==> src/rtl/seq_num_rob_pkg.sv <==
// Shared types and helpers for the sequence-number reorder buffer.
package seq_num_rob_pkg;

    localparam int unsigned PC_W    = 32;
    localparam int unsigned WADDR_W = 5;
    localparam int unsigned WDATA_W = 32;

    typedef struct packed {
        logic               valid;
        logic               done;
        logic [PC_W-1:0]    pc;
        logic [WADDR_W-1:0] waddr;
        logic [WDATA_W-1:0] wdata;
        logic               wen;
    } t_rob_entry;

    // Entry index is the low bits of the sequence number; depth is a power of two.
    function automatic int unsigned rob_idx(input int unsigned seq_num, input int unsigned depth);
        return seq_num & (depth - 1);
    endfunction

endpackage

==> src/rtl/seq_num_rob_if.sv <==
// Dispatch/complete/commit bus of the reorder buffer; master = pipeline side, slave = ROB.
interface seq_num_rob_if
    import seq_num_rob_pkg::*;
#(
    parameter int unsigned p_seq_num_bits = 5
);
    logic                      alloc_val;
    logic                      alloc_rdy;
    logic [p_seq_num_bits-1:0] alloc_seq_num;

    logic                      cmpl_val;
    logic                      cmpl_rdy;
    logic [p_seq_num_bits-1:0] cmpl_seq_num;
    logic [PC_W-1:0]           cmpl_pc;
    logic [WADDR_W-1:0]        cmpl_waddr;
    logic [WDATA_W-1:0]        cmpl_wdata;
    logic                      cmpl_wen;

    logic                      commit_val;
    logic [PC_W-1:0]           commit_pc;
    logic [p_seq_num_bits-1:0] commit_seq_num;
    logic [WADDR_W-1:0]        commit_waddr;
    logic [WDATA_W-1:0]        commit_wdata;
    logic                      commit_wen;

    logic [p_seq_num_bits-1:0] head_seq_num;

    modport master (
        output alloc_val, cmpl_val, cmpl_seq_num, cmpl_pc, cmpl_waddr, cmpl_wdata, cmpl_wen,
        input  alloc_rdy, alloc_seq_num, cmpl_rdy,
        input  commit_val, commit_pc, commit_seq_num, commit_waddr, commit_wdata, commit_wen,
        input  head_seq_num
    );

    modport slave (
        input  alloc_val, cmpl_val, cmpl_seq_num, cmpl_pc, cmpl_waddr, cmpl_wdata, cmpl_wen,
        output alloc_rdy, alloc_seq_num, cmpl_rdy,
        output commit_val, commit_pc, commit_seq_num, commit_waddr, commit_wdata, commit_wen,
        output head_seq_num
    );
endinterface

==> src/rtl/seq_num_rob_storage.sv <==
// ROB entry array: allocate, complete and release write ports; async head and lookup reads.
module seq_num_rob_storage
    import seq_num_rob_pkg::*;
#(
    parameter int unsigned p_rob_depth = 4,
    localparam int unsigned IDX_W      = $clog2(p_rob_depth)
) (
    input  logic             clk,
    input  logic             rst,
    input  logic             alloc_en,
    input  logic [IDX_W-1:0] alloc_idx,
    input  logic             cmpl_en,
    input  logic [IDX_W-1:0] cmpl_idx,
    input  t_rob_entry       cmpl_entry,
    input  logic             clr_en,
    input  logic [IDX_W-1:0] clr_idx,
    input  logic [IDX_W-1:0] head_idx,
    output t_rob_entry       head_entry,
    output logic             cmpl_valid,
    output logic             cmpl_done
);
    t_rob_entry entries [p_rob_depth];

    // Port targets never collide: tail is free, completions hit not-done entries, release hits a done head.
    always_ff @(posedge clk or negedge rst) begin
        if (!rst) begin
            entries <= '{default: '0};
        end else begin
            if (alloc_en) entries[alloc_idx] <= '{valid: 1'b1, default: '0};
            if (cmpl_en)  entries[cmpl_idx]  <= cmpl_entry;
            if (clr_en)   entries[clr_idx]   <= '0;
        end
    end

    assign head_entry = entries[head_idx];
    assign cmpl_valid = entries[cmpl_idx].valid;
    assign cmpl_done  = entries[cmpl_idx].done;

endmodule

==> src/rtl/seq_num_rob.sv <==
// Sequence-number reorder buffer: in-order grant, out-of-order completion, in-order commit.
// Optional SEQ_NUM_ROB_COMMIT_BYPASS_EN commits a head completion in the same cycle.
module seq_num_rob
    import seq_num_rob_pkg::*;
#(
    parameter int unsigned p_seq_num_bits = 5,
    parameter int unsigned p_rob_depth    = 4
) (
    input  logic         clk,
    input  logic         rst,
    seq_num_rob_if.slave bus
);
    localparam int unsigned IDX_W = $clog2(p_rob_depth);
    localparam int unsigned CNT_W = $clog2(p_rob_depth + 1);

    logic [p_seq_num_bits-1:0] head;
    logic [p_seq_num_bits-1:0] tail;
    logic [CNT_W-1:0]          count;
    logic [IDX_W-1:0]          head_idx;
    logic [IDX_W-1:0]          tail_idx;
    logic [IDX_W-1:0]          cmpl_idx;
    t_rob_entry                head_entry;
    t_rob_entry                cmpl_entry;
    t_rob_entry                commit_src;
    logic                      alloc_rdy;
    logic                      cmpl_valid;
    logic                      cmpl_done;
    logic                      cmpl_ok;
    logic                      bypass_c;
    logic                      cmpl_we;
    logic                      do_alloc;
    logic                      do_commit;

    assign head_idx = IDX_W'(rob_idx(32'(head), p_rob_depth));
    assign tail_idx = IDX_W'(rob_idx(32'(tail), p_rob_depth));
    assign cmpl_idx = IDX_W'(rob_idx(32'(bus.cmpl_seq_num), p_rob_depth));

    assign alloc_rdy = (count != CNT_W'(p_rob_depth));
    assign do_alloc  = bus.alloc_val && alloc_rdy;
    assign cmpl_ok   = bus.cmpl_val && cmpl_valid && !cmpl_done;

`ifdef SEQ_NUM_ROB_COMMIT_BYPASS_EN
    assign bypass_c = cmpl_ok && (bus.cmpl_seq_num == head);
`else
    assign bypass_c = 1'b0;
`endif

    // A bypassed completion is retired straight from the inputs and never written.
    assign cmpl_we    = cmpl_ok && !bypass_c;
    assign do_commit  = (head_entry.valid && head_entry.done) || bypass_c;
    assign cmpl_entry = '{valid: 1'b1, done: 1'b1, pc: bus.cmpl_pc, waddr: bus.cmpl_waddr,
                          wdata: bus.cmpl_wdata, wen: bus.cmpl_wen};
    assign commit_src = bypass_c ? cmpl_entry : head_entry;

    seq_num_rob_storage #(
        .p_rob_depth (p_rob_depth)
    ) u_storage (
        .clk        (clk),
        .rst        (rst),
        .alloc_en   (do_alloc),
        .alloc_idx  (tail_idx),
        .cmpl_en    (cmpl_we),
        .cmpl_idx   (cmpl_idx),
        .cmpl_entry (cmpl_entry),
        .clr_en     (do_commit),
        .clr_idx    (head_idx),
        .head_idx   (head_idx),
        .head_entry (head_entry),
        .cmpl_valid (cmpl_valid),
        .cmpl_done  (cmpl_done)
    );

    always_ff @(posedge clk or negedge rst) begin
        if (!rst) begin
            head  <= '0;
            tail  <= '0;
            count <= '0;
        end else begin
            if (do_alloc)  tail <= tail + p_seq_num_bits'(1);
            if (do_commit) head <= head + p_seq_num_bits'(1);
            unique case ({do_alloc, do_commit})
                2'b10:   count <= count + CNT_W'(1);
                2'b01:   count <= count - CNT_W'(1);
                default: count <= count;
            endcase
        end
    end

    assign bus.alloc_rdy      = alloc_rdy;
    assign bus.alloc_seq_num  = tail;
    assign bus.cmpl_rdy       = 1'b1;
    assign bus.head_seq_num   = head;
    assign bus.commit_val     = do_commit;
    assign bus.commit_seq_num = head;
    assign bus.commit_pc      = commit_src.pc;
    assign bus.commit_waddr   = commit_src.waddr;
    assign bus.commit_wdata   = commit_src.wdata;
    assign bus.commit_wen     = commit_src.wen;

`ifndef SYNTHESIS
    // Completions for free or already-done entries are dropped.
    always_ff @(posedge clk) begin
        if (rst && bus.cmpl_val) begin
            assert (cmpl_ok)
            else $error("seq_num_rob: ignored completion for seq %0d", bus.cmpl_seq_num);
        end
    end
`endif

endmodule
==> src/flat_wrapper.sv <==
// flat-port wrapper written by rule: the top's interface ports become plain ports
module seq_num_rob_flat import seq_num_rob_pkg::*;
#(
    parameter int unsigned p_seq_num_bits = 5,
    parameter int unsigned p_rob_depth    = 4
)
  (clk, rst, bus_alloc_val, bus_cmpl_val, bus_cmpl_seq_num, bus_cmpl_pc, bus_cmpl_waddr, bus_cmpl_wdata, bus_cmpl_wen, bus_alloc_rdy, bus_alloc_seq_num, bus_cmpl_rdy, bus_commit_val, bus_commit_pc, bus_commit_seq_num, bus_commit_waddr, bus_commit_wdata, bus_commit_wen, bus_head_seq_num);
  seq_num_rob_if #(.p_seq_num_bits(p_seq_num_bits)) bus_i ();
  input  logic clk;
  input  logic rst;
  input wire logic [$bits(bus_i.alloc_val)-1:0] bus_alloc_val;
  input wire logic [$bits(bus_i.cmpl_val)-1:0] bus_cmpl_val;
  input wire logic [$bits(bus_i.cmpl_seq_num)-1:0] bus_cmpl_seq_num;
  input wire logic [$bits(bus_i.cmpl_pc)-1:0] bus_cmpl_pc;
  input wire logic [$bits(bus_i.cmpl_waddr)-1:0] bus_cmpl_waddr;
  input wire logic [$bits(bus_i.cmpl_wdata)-1:0] bus_cmpl_wdata;
  input wire logic [$bits(bus_i.cmpl_wen)-1:0] bus_cmpl_wen;
  output wire logic [$bits(bus_i.alloc_rdy)-1:0] bus_alloc_rdy;
  output wire logic [$bits(bus_i.alloc_seq_num)-1:0] bus_alloc_seq_num;
  output wire logic [$bits(bus_i.cmpl_rdy)-1:0] bus_cmpl_rdy;
  output wire logic [$bits(bus_i.commit_val)-1:0] bus_commit_val;
  output wire logic [$bits(bus_i.commit_pc)-1:0] bus_commit_pc;
  output wire logic [$bits(bus_i.commit_seq_num)-1:0] bus_commit_seq_num;
  output wire logic [$bits(bus_i.commit_waddr)-1:0] bus_commit_waddr;
  output wire logic [$bits(bus_i.commit_wdata)-1:0] bus_commit_wdata;
  output wire logic [$bits(bus_i.commit_wen)-1:0] bus_commit_wen;
  output wire logic [$bits(bus_i.head_seq_num)-1:0] bus_head_seq_num;
  assign bus_i.alloc_val = bus_alloc_val;
  assign bus_i.cmpl_val = bus_cmpl_val;
  assign bus_i.cmpl_seq_num = bus_cmpl_seq_num;
  assign bus_i.cmpl_pc = bus_cmpl_pc;
  assign bus_i.cmpl_waddr = bus_cmpl_waddr;
  assign bus_i.cmpl_wdata = bus_cmpl_wdata;
  assign bus_i.cmpl_wen = bus_cmpl_wen;
  assign bus_alloc_rdy = bus_i.alloc_rdy;
  assign bus_alloc_seq_num = bus_i.alloc_seq_num;
  assign bus_cmpl_rdy = bus_i.cmpl_rdy;
  assign bus_commit_val = bus_i.commit_val;
  assign bus_commit_pc = bus_i.commit_pc;
  assign bus_commit_seq_num = bus_i.commit_seq_num;
  assign bus_commit_waddr = bus_i.commit_waddr;
  assign bus_commit_wdata = bus_i.commit_wdata;
  assign bus_commit_wen = bus_i.commit_wen;
  assign bus_head_seq_num = bus_i.head_seq_num;
  seq_num_rob #(.p_seq_num_bits(p_seq_num_bits), .p_rob_depth(p_rob_depth)) u_core (.clk(clk), .rst(rst), .bus(bus_i));
endmodule
==> config.mk <==
export PLATFORM = ihp-sg13g2
export DESIGN_NAME = seq_num_rob_flat
export DESIGN_NICKNAME = d
export VERILOG_FILES = /design/src/rtl/seq_num_rob_pkg.sv /design/src/rtl/seq_num_rob_if.sv /design/src/rtl/seq_num_rob_storage.sv /design/src/rtl/seq_num_rob.sv /design/src/flat_wrapper.sv
export SDC_FILE = /design/constraint.sdc
export NUM_CORES = 1
export LEC_CHECK = 0
export ABC_AREA = 0
export BUFFER_PORTS_ARGS = -buffer_cell sg13g2_buf_4
export CELL_PAD_IN_SITES_DETAIL_PLACEMENT = 1
export CELL_PAD_IN_SITES_GLOBAL_PLACEMENT = 2
export CORE_ASPECT_RATIO = 0.9
export CORE_MARGIN = 30
export CORE_UTILIZATION = 25
export CTS_CLUSTER_DIAMETER = 200
export DETAILED_ROUTE_END_ITERATION = 16
export HOLD_SLACK_MARGIN = 0.06
export PLACE_DENSITY = 0.57
export SLEW_MARGIN = 20
export SYNTH_ARGS = -nofsm -noshare
export SYNTH_HDL_FRONTEND = slang
export SYNTH_SLANG_ARGS = --single-unit
==> constraint.sdc <==
create_clock -name clk -period 3 [get_ports clk]
set_input_delay 0.45 -clock clk [delete_from_list [all_inputs] [get_ports clk]]
set_output_delay 0.45 -clock clk [all_outputs]
set_load 0.01 [all_outputs]
==> results of run 1 <==
[sequential cells by signal, indices dropped and copies added, names as in the netlist]
name and flops:
u_core.bus.commit_seq_num 5, u_core.u_storage.entries 288, u_core.bus.alloc_seq_num 5, u_core.count 3
[worst min-delay path, delay by kind of cell, from the launching register on]
| family | cells | cell delay [ps] |
|---|---|---|
| flip-flops | 1 | 170 |
| AO/OA/AOI/OAI | 1 | 60 |
| AND/OR/NAND/NOR | 1 | 40 |
[cell families (layout without fill, tap and decap cells)]
logic type | count (synthesis) | count (layout) | share of synthesized area [%]
buf+inv | 142 | 444 | 7.57
mux | 71 | 71 | 10.5
simple gates | 395 | 395 | 12.0
compound gates | 295 | 295 | 11.9
flops | 301 | 301 | 57.3
xor+xnor | 12 | 12 | 0.677
other cells | 1 | 1 | 0.0282
[report_power, final]
part	internal, W	switching (W)
clock	0.00240	0.00126
sequential	0.00810	0.000706
combinational	0.00261	0.00228
[area by class of cell]
| type | instances | area, sq um | area share, % |
|---|---|---|---|
| sequential | 301 | 14700 | 49.0 |
| multi-input combinational | 773 | 9030 | 30.0 |
| timing repair buffer | 384 | 3990 | 13.3 |
| clock buffer | 50 | 2250 | 7.47 |
| inverter | 10 | 56.2 | 0.187 |
| tie | 1 | 7.26 | 0.0241 |
[layout by cell type (no fill, tap or decap), types with 2 or more instances in the layout]
| master | instances |
|---|---|
| buf_1 | 210 |
| buf_16 | 49 |
| xor2_1 | 3 |
| mux4_1 | 71 |
| a22oi_1 | 210 |
| xnor2_1 | 9 |
| nor2_2 | 2 |
| nand2_1 | 85 |
| nor2b_1 | 3 |
| and4_1 | 2 |
| buf_4 | 163 |
| buf_2 | 11 |
| a21oi_2 | 3 |
| nand3_1 | 75 |
| nand2b_1 | 2 |
| inv_1 | 9 |
| nor2_1 | 213 |
| o21ai_1 | 3 |
| nor3_1 | 4 |
| dfrbpq_1 | 301 |
| a21oi_1 | 79 |
| nor4_1 | 3 |
| nand4_1 | 2 |
[worst max path at each step]
stage,startpoint,to,slack (ps),cells past startpoint
6_report,u_core.bus.commit_seq_num[1]$_DFFE_PN0P_,bus_commit_waddr[1],790,5
5_1_grt,u_core.bus.commit_seq_num[0]$_DFFE_PN0P_,bus_commit_wdata[16],570,4
4_1_cts,u_core.bus.commit_seq_num[1]$_DFFE_PN0P_,bus_commit_waddr[1],650,5
3_5_place_dp,bus_alloc_val,u_core.u_storage.entries[82]$_DFF_PN0_,800,8
3_3_place_gp,bus_alloc_val,u_core.u_storage.entries[84]$_DFF_PN0_,830,8
2_1_floorplan,u_core.bus.commit_seq_num[0]$_DFFE_PN0P_,bus_commit_pc[0],1630,4
[layer usage]
layer,wire length (microns),vias up
Metal1,-,5346
Metal2,34400,5099
Metal3,32900,74
Metal4,664,2
Metal5,34,-
[metrics by stage]
step	instances	util [%]
finish	1519	29.4
global route	1519	29.4
CTS	1519	29.4
detailed placement	1469	27.2
global placement	1469	27.2
floorplan	1217	-
==> metrics.cfg, run 1 <==
[status]
status=completed

[place]
placed_area_sq_um=27800
gp_congestion=0.514
io_buffers=162
pre_cts_ws_ps=801
dp_hpwl_microns=52200

[worst_setup_path]
slowest_delay_ps=320
setup.worst_path.class=reg -> out
cp_data_required_time_ps=2550
critical_path_buf_inv_count=4
reg2reg_depth=7
crit_fanout=8
cp.arrival_ps=1760
path_cells=buf_1 > buf_1 > buf_1 > mux4_1 > buf_4
worst_setup_path_end_kind=output pin
worstReg2RegStart=u_core.count[2]$_DFFE_PN0P_
critical_path.top_delay_family=buffers and inverters
crit_path_top_delay_cell=buf_1
r2r_slack_ps=1040
crit_path_start_kind=flop
path_common_cell=buf_1
r2r_end=u_core.u_storage.entries[89]$_DFF_PN0_

[global_routing]
first_global_vias=11825
grtUsagemetal3_pct=10.7
antenna_found_initial=0
grt_max_degree=9
grt-busiest-layer=Metal2
overflow=0
grt_pass1_wl_microns=99400
grt.total_usage_pct=6.07
grt_use_metal2_pct=13.9
gr-usage-metal4_pct=0.0145

[synth]
synth_seq_area_share_pct=57.3
synth_top_area_share_pct=57.3
ys_warn_count=1
synthMostInstantiatedCell=dfrbpq_1
mappedNetlistArea_sq_um=25700
syn-num-nets=1296
ys_ff_latch=301
ys_top_cells_by_area=dfrbpq_1 (57%), mux4_1 (11%), a22oi_1 (8.9%), nor2_1 (6.0%), a21oi_1 (2.8%)
yosysTopAreaCell=dfrbpq_1
syn_avg_cell_area_sq_um=21.1
synth_flop_cell=dfrbpq_1
synth_cells=1217
synth.distinct_cells=30
synth_common_cells=dfrbpq_1 (301), nor2_1 (213), a22oi_1 (210), nand2_1 (85), a21oi_1 (79)

[sta]
clock_skew_ps=4.76
drv_fanout=0
rsz0062_at_grt=no
hold_viol_final=0
timing.slew.headroom_pct=72.9
drv_slew=0
fin_tns_setup_ps=0
final-setup-viol-count=0
fin_crit_ps=2210
setup_slack_ps=786
fmax_mhz=452
period_share_pct=73.8
whs_ps=301
max_slew.worst_pin.slew_ps=680

[cts]
clk_pin_slew_ps=30
htree_levels=3
cts_tree=done
cts.sinks=301
clock-root-buffer=buf_16
cts_resized=0
clock_latency_ps=280
postCtsHoldBufs=0
numCtsBuffers=47
postCtsSetupBuffers=0
cts_buffer_depth=3

[floorplan]
core-area_sq_um=102000
tap_cells=0
fp.dieW_microns=398
fp.dieH_microns=364
std_cell_rows=80
io_pins=167
die-area_sq_um=145000
start_util_pct=25.2

[route]
wl_per_cell_microns=44.7
viasPerCell=6.93
dr.pass1.iters=4
via_count=10521
drt_iter0_drc=354
ant_nets=0
post-route-drc-count=0
drt-total-wl_microns=68000

[power]
ir_drop_mv=19.0
total_power_w=0.0174
p_leak_nw=4600
powerDensity_nw_per_um2=577

[finish]
layout.nets=1597
syn2layout_area_growth_pct=16.9
fillers=7014
stdcell_area_sq_um=30100
final_layout_size_suffix_gt1_share_pct=15.3
antenna_cells=0

[flow_run]
cap_violations=0

[worst_hold_path]
min-delay-start=u_core.u_storage.entries[197]$_DFF_PN0_
min_path_cells=2
hold_end=u_core.u_storage.entries[197]$_DFF_PN0_
hold_path_class=reg -> reg

Note: power is estimated with default switching activity, not from simulation.
==> inputs of run 2 (changes only) <==
Settings changed: PLACE_DENSITY 0.57 to 0.59.
Clock period 3 ns to 2 ns, I/O delays scaled along.
==> metrics.cfg, run 2 (synthesis results as in run 1) <==
[status]
status=completed

[cts]
clock-root-buffer=buf_16
numCtsBuffers=47
postCtsHoldBufs=0
htree_levels=3
clock_latency_ps=280
cts_tree=done
clk_pin_slew_ps=30
cts_buffer_depth=3
cts_resized=0
postCtsSetupBuffers=0
cts.sinks=301

[global_routing]
overflow=0
grt_max_degree=9
first_global_vias=12099
grt_pass1_wl_microns=102000
grt_use_metal2_pct=14.1
grt.total_usage_pct=6.26
antenna_found_initial=0
grt-busiest-layer=Metal2
gr-usage-metal4_pct=0
grtUsagemetal3_pct=11.2

[power]
ir_drop_mv=32.9
total_power_w=0.0263
p_leak_nw=4580
powerDensity_nw_per_um2=863

[route]
post-route-drc-count=0
ant_nets=0
viasPerCell=6.90
dr.pass1.iters=4
wl_per_cell_microns=45.3
drt-total-wl_microns=70100
via_count=10678
drt_iter0_drc=362

[sta]
timing.slew.headroom_pct=83.0
fmax_mhz=559
rsz0062_at_grt=no
max_slew.worst_pin.slew_ps=425
drv_fanout=0
clock_skew_ps=9.27
period_share_pct=89.5
fin_tns_setup_ps=0
final-setup-viol-count=0
hold_viol_final=0
drv_slew=0
fin_crit_ps=1790

[worst_setup_path]
reg2reg_depth=5
cp.arrival_ps=1490
crit_path_top_delay_cell=mux4_1
crit_fanout=7
worst_setup_path_end_kind=output pin
path_cells=buf_8 > buf_1 > mux4_1 > buf_4
crit_path_start_kind=flop
setup.worst_path.class=reg -> out
cp_data_required_time_ps=1700
slowest_delay_ps=360

[floorplan]
tap_cells=0
core-area_sq_um=102000
fp.dieH_microns=364
die-area_sq_um=145000
std_cell_rows=80
start_util_pct=25.2
io_pins=167
fp.dieW_microns=398

[finish]
antenna_cells=0
top_register=u_core.u_storage.entries
syn2layout_area_growth_pct=18.2
largest_reg_flops=288
layout_commonest_cell=dfrbpq_1
layout_common_cells=dfrbpq_1 (301), nor2_1 (213), a22oi_1 (210)
fillers=6999
layout.nets=1626
final_layout_size_suffix_gt1_share_pct=16.9

[worst_hold_path]
min_path_cells=3
hold_path_class=in -> reg

[flow_run]
cap_violations=0

[place]
io_buffers=162
gp_congestion=0.515
dp_hpwl_microns=52600

==> run 2: cell types whose count changed in the layout (fill, tap and decap cells not counted) <==
cell   delta
buf_4     +3
buf_1     -1
buf_2    +23
buf_8     +4
==> run 2: cell type report <==
| class | count | area, sq um | area share [%] |
|---|---|---|---|
| inverters | 10 | 56.2 | 0.185 |
| clock buffers | 50 | 2250 | 7.38 |
| repair buffers | 413 | 4330 | 14.2 |
| tie cells | 1 | 7.26 | 0.0239 |
| multi-input cells | 773 | 9030 | 29.7 |
| flip-flops and latches | 301 | 14700 | 48.5 |
==> run 2: path summary, 6_finish.rpt <==
| kind | startpoint | to | slack, ps |
|---|---|---|---|
| setup / recovery | u_core.bus.commit_seq_num[0]$_DFFE_PN0P_ | bus_commit_wdata[22] | 210 |
| hold / removal | bus_cmpl_pc[7] | u_core.u_storage.entries[45]$_DFF_PN0_ | 200 |
| setup reg to reg | u_core.bus.commit_seq_num[1]$_DFFE_PN0P_ | u_core.u_storage.entries[160]$_DFF_PN0_ | 310 |
| hold reg to reg | u_core.u_storage.entries[248]$_DFF_PN0_ | u_core.u_storage.entries[248]$_DFF_PN0_ | 300 |
| max in group asynchronous | rst | u_core.u_storage.entries[201]$_DFF_PN0_ | 1020 |
| min in group asynchronous | rst | u_core.u_storage.entries[279]$_DFF_PN0_ | 380 |
==> run 2: through the flow <==
stage | setup slack [ps] | instances | utilization (%) | hold WS [ps] | instance area, sq um
2_1_floorplan | 777 | 1217 | - | 277 | 25700
3_3_place_gp | 233 | 1498 | 27.6 | 288 | 28200
3_5_place_dp | 242 | 1498 | 27.6 | 295 | 28200
4_1_cts | 20.9 | 1548 | 29.8 | 134 | 30400
5_1_grt | 44.8 | 1548 | 29.8 | 138 | 30400
6_report | 210 | 1548 | 29.8 | 199 | 30400
==> run 2: metal layers <==
metal | part of all wire [%] | routed length [microns] | vias up
Metal1 | - | - | 5420
Metal2 | 50 | 35300 | 5213
Metal3 | 49 | 34500 | 45
Metal4 | 0.35 | 248 | 0
Metal5 | 0 | 0 | -
==> run 2: worst max-delay path, delay by kind of cell (launching register included) <==
kind	cells	cell delay, ps
flip-flops	1	260
multiplexers	1	360
buffers and inverters	3	580
==> run 2: power by group <==
group	switching [W]	internal, W
registers	0.00105	0.0121
logic	0.00352	0.00399
clock network	0.00194	0.00360
total	0.00652	0.0197
==> inputs of run 3 (changes only) <==
Settings changed: ABC_CLOCK_PERIOD_IN_PS set to 2000, REMOVE_ABC_BUFFERS set to 1.
==> metrics.cfg, run 3 (synthesis results as in run 1) <==
[status]
status=completed

[finish]
seqCellArea_sq_um=14700
antenna_cells=0
layout.nets=1642
stdcell_count=1564
final_layout_size_suffix_gt1_share_pct=17.0
layout_common_cells=dfrbpq_1 (301), buf_1 (221), nor2_1 (213)
fillers=7014
multiInputGateArea_sq_um=9030
stdcell_area_sq_um=30600
layout_commonest_cell=dfrbpq_1
utilization_pct=29.9
top_register=u_core.u_storage.entries
largest_reg_flops=288
syn2layout_area_growth_pct=18.8

[worst_setup_path]
crit_cells=5
setup.worst_path.class=reg -> out
reg2reg_depth=7
crit_fanout=8
startpoint=u_core.bus.commit_seq_num[0]$_DFFE_PN0P_
r2r_end=u_core.u_storage.entries[93]$_DFF_PN0_
cp_data_required_time_ps=1700
critical_path_buf_inv_count=4
cp.arrival_ps=1540
worst_setup_path_end_kind=output pin
path_cells=buf_2 > buf_2 > buf_1 > mux4_1 > buf_4
path_common_cell=buf_2
worstReg2RegStart=u_core.count[2]$_DFFE_PN0P_
crit_path_top_delay_cell=buf_2
crit_path_start_kind=flop
r2r_slack_ps=170
endpoint=bus_commit_pc[22]
critical_path.top_delay_family=buffers and inverters
slowest_delay_ps=280

[route]
drt-total-wl_microns=69400
wl_metal3_microns=34200
ant_nets=0
drt_iter0_drc=428
wl_metal2_microns=35000
viasPerCell=6.93
via_count=10841
dr.pass1.iters=4
wl_metal4_microns=230
post-route-drc-count=0
wl_per_cell_microns=44.4

[cts]
postCtsSetupBuffers=0
cts.sinks=301
postCtsHoldBufs=0
cts_resized=0
clk_pin_slew_ps=30
clock-root-buffer=buf_16
clock_latency_ps=280
numCtsBuffers=47
cts_buffer_depth=3
cts_tree=done
htree_levels=3

[sta]
drv_slew=0
fmax_mhz=542
timing.slew.headroom_pct=80.9
period_share_pct=92.2
rsz0062_at_grt=no
drv_fanout=0
fin_crit_ps=1840
max_slew.worst_pin.slew_ps=479
whs_ps=203
hold_viol_final=0
final-setup-viol-count=0
clock_skew_ps=4.83

[power]
ir_drop_mv=14.1
total_power_w=0.0263
powerDensity_nw_per_um2=861
p_leak_nw=4570

[place]
placed_area_sq_um=28300
io_buffers=162
gp_congestion=0.509
dp_cells=1514
dp_hpwl_microns=53900

[worst_hold_path]
hold_path_class=in -> reg
min-delay-start=bus_cmpl_waddr[0]
min_path_cells=3

[global_routing]
grt.total_usage_pct=6.17
first_global_vias=12234
overflow=0
grt_pass1_wl_microns=101000
antenna_found_initial=0
grt_max_degree=9

[floorplan]
fp.dieW_microns=398
start_util_pct=25.2
core-area_sq_um=102000
io_pins=167
std_cell_rows=80
fp.dieH_microns=364
die-area_sq_um=145000
tap_cells=0

[flow_run]
cap_violations=0

-- run 3: cell types whose count changed in the layout (fill, tap and decap cells not counted) --
| cell | delta |
|---|---|
| buf_1 | +12 |
| buf_4 | +3 |
| buf_8 | +1 |
-- run 3: cell type report --
class                   count  area share, %
multi-input cells         773           29.5
flip-flops and latches    301           48.2
inverters                  10          0.184
tie cells                   1         0.0237
repair buffers            429           14.7
clock buffers              50           7.35
-- run 3: worst register-to-register path: cells and delay by family (launching register included) --
family | cells | stage delay, ps
AND/OR/NAND/NOR | 2 | 240
AO/OA/AOI/OAI | 3 | 720
flip-flops | 1 | 220
buffers and inverters | 2 | 530
-- run 3: per-layer routing --
| layer | up-vias | GRT usage (%) | share of wire, % |
|---|---|---|---|
| Metal1 | 5466 | - | - |
| Metal2 | 5338 | 13.9 | 50 |
| Metal3 | 37 | 11.1 | 49 |
| Metal4 | 0 | 0 | 0.33 |
| Metal5 | - | 0 | 0 |
-- run 3: through the flow --
| stage | TNS, ps | setup slack (ps) |
|---|---|---|
| after global routing | 0 | 21.5 |
| after CTS | 0 | 72.3 |
| after floorplan | -915450 | -3580 |
| final | 0 | 157 |
| after global placement | 0 | 229 |
| after detailed placement | 0 | 194 |
-- run 3: how the worst min path moves through the flow --
| stage | end | slack, ps |
|---|---|---|
| finish | u_core.u_storage.entries[33]$_DFF_PN0_ | 200 |
| global route | u_core.u_storage.entries[50]$_DFF_PN0_ | 160 |
| CTS | u_core.u_storage.entries[40]$_DFF_PN0_ | 140 |
| detailed placement | u_core.bus.alloc_seq_num[4]$_DFFE_PN0P_ | 280 |
| global placement | u_core.bus.alloc_seq_num[4]$_DFFE_PN0P_ | 280 |
| floorplan | u_core.u_storage.entries[215]$_DFF_PN0_ | 280 |
-- run 3: power breakdown --
group,internal (W),switching [W],total [W]
Clock,0.00360,0.00193,0.00553
Sequential,0.0121,0.00107,0.0132
Combinational,0.00402,0.00354,0.00756
Total,0.0198,0.00653,0.0263
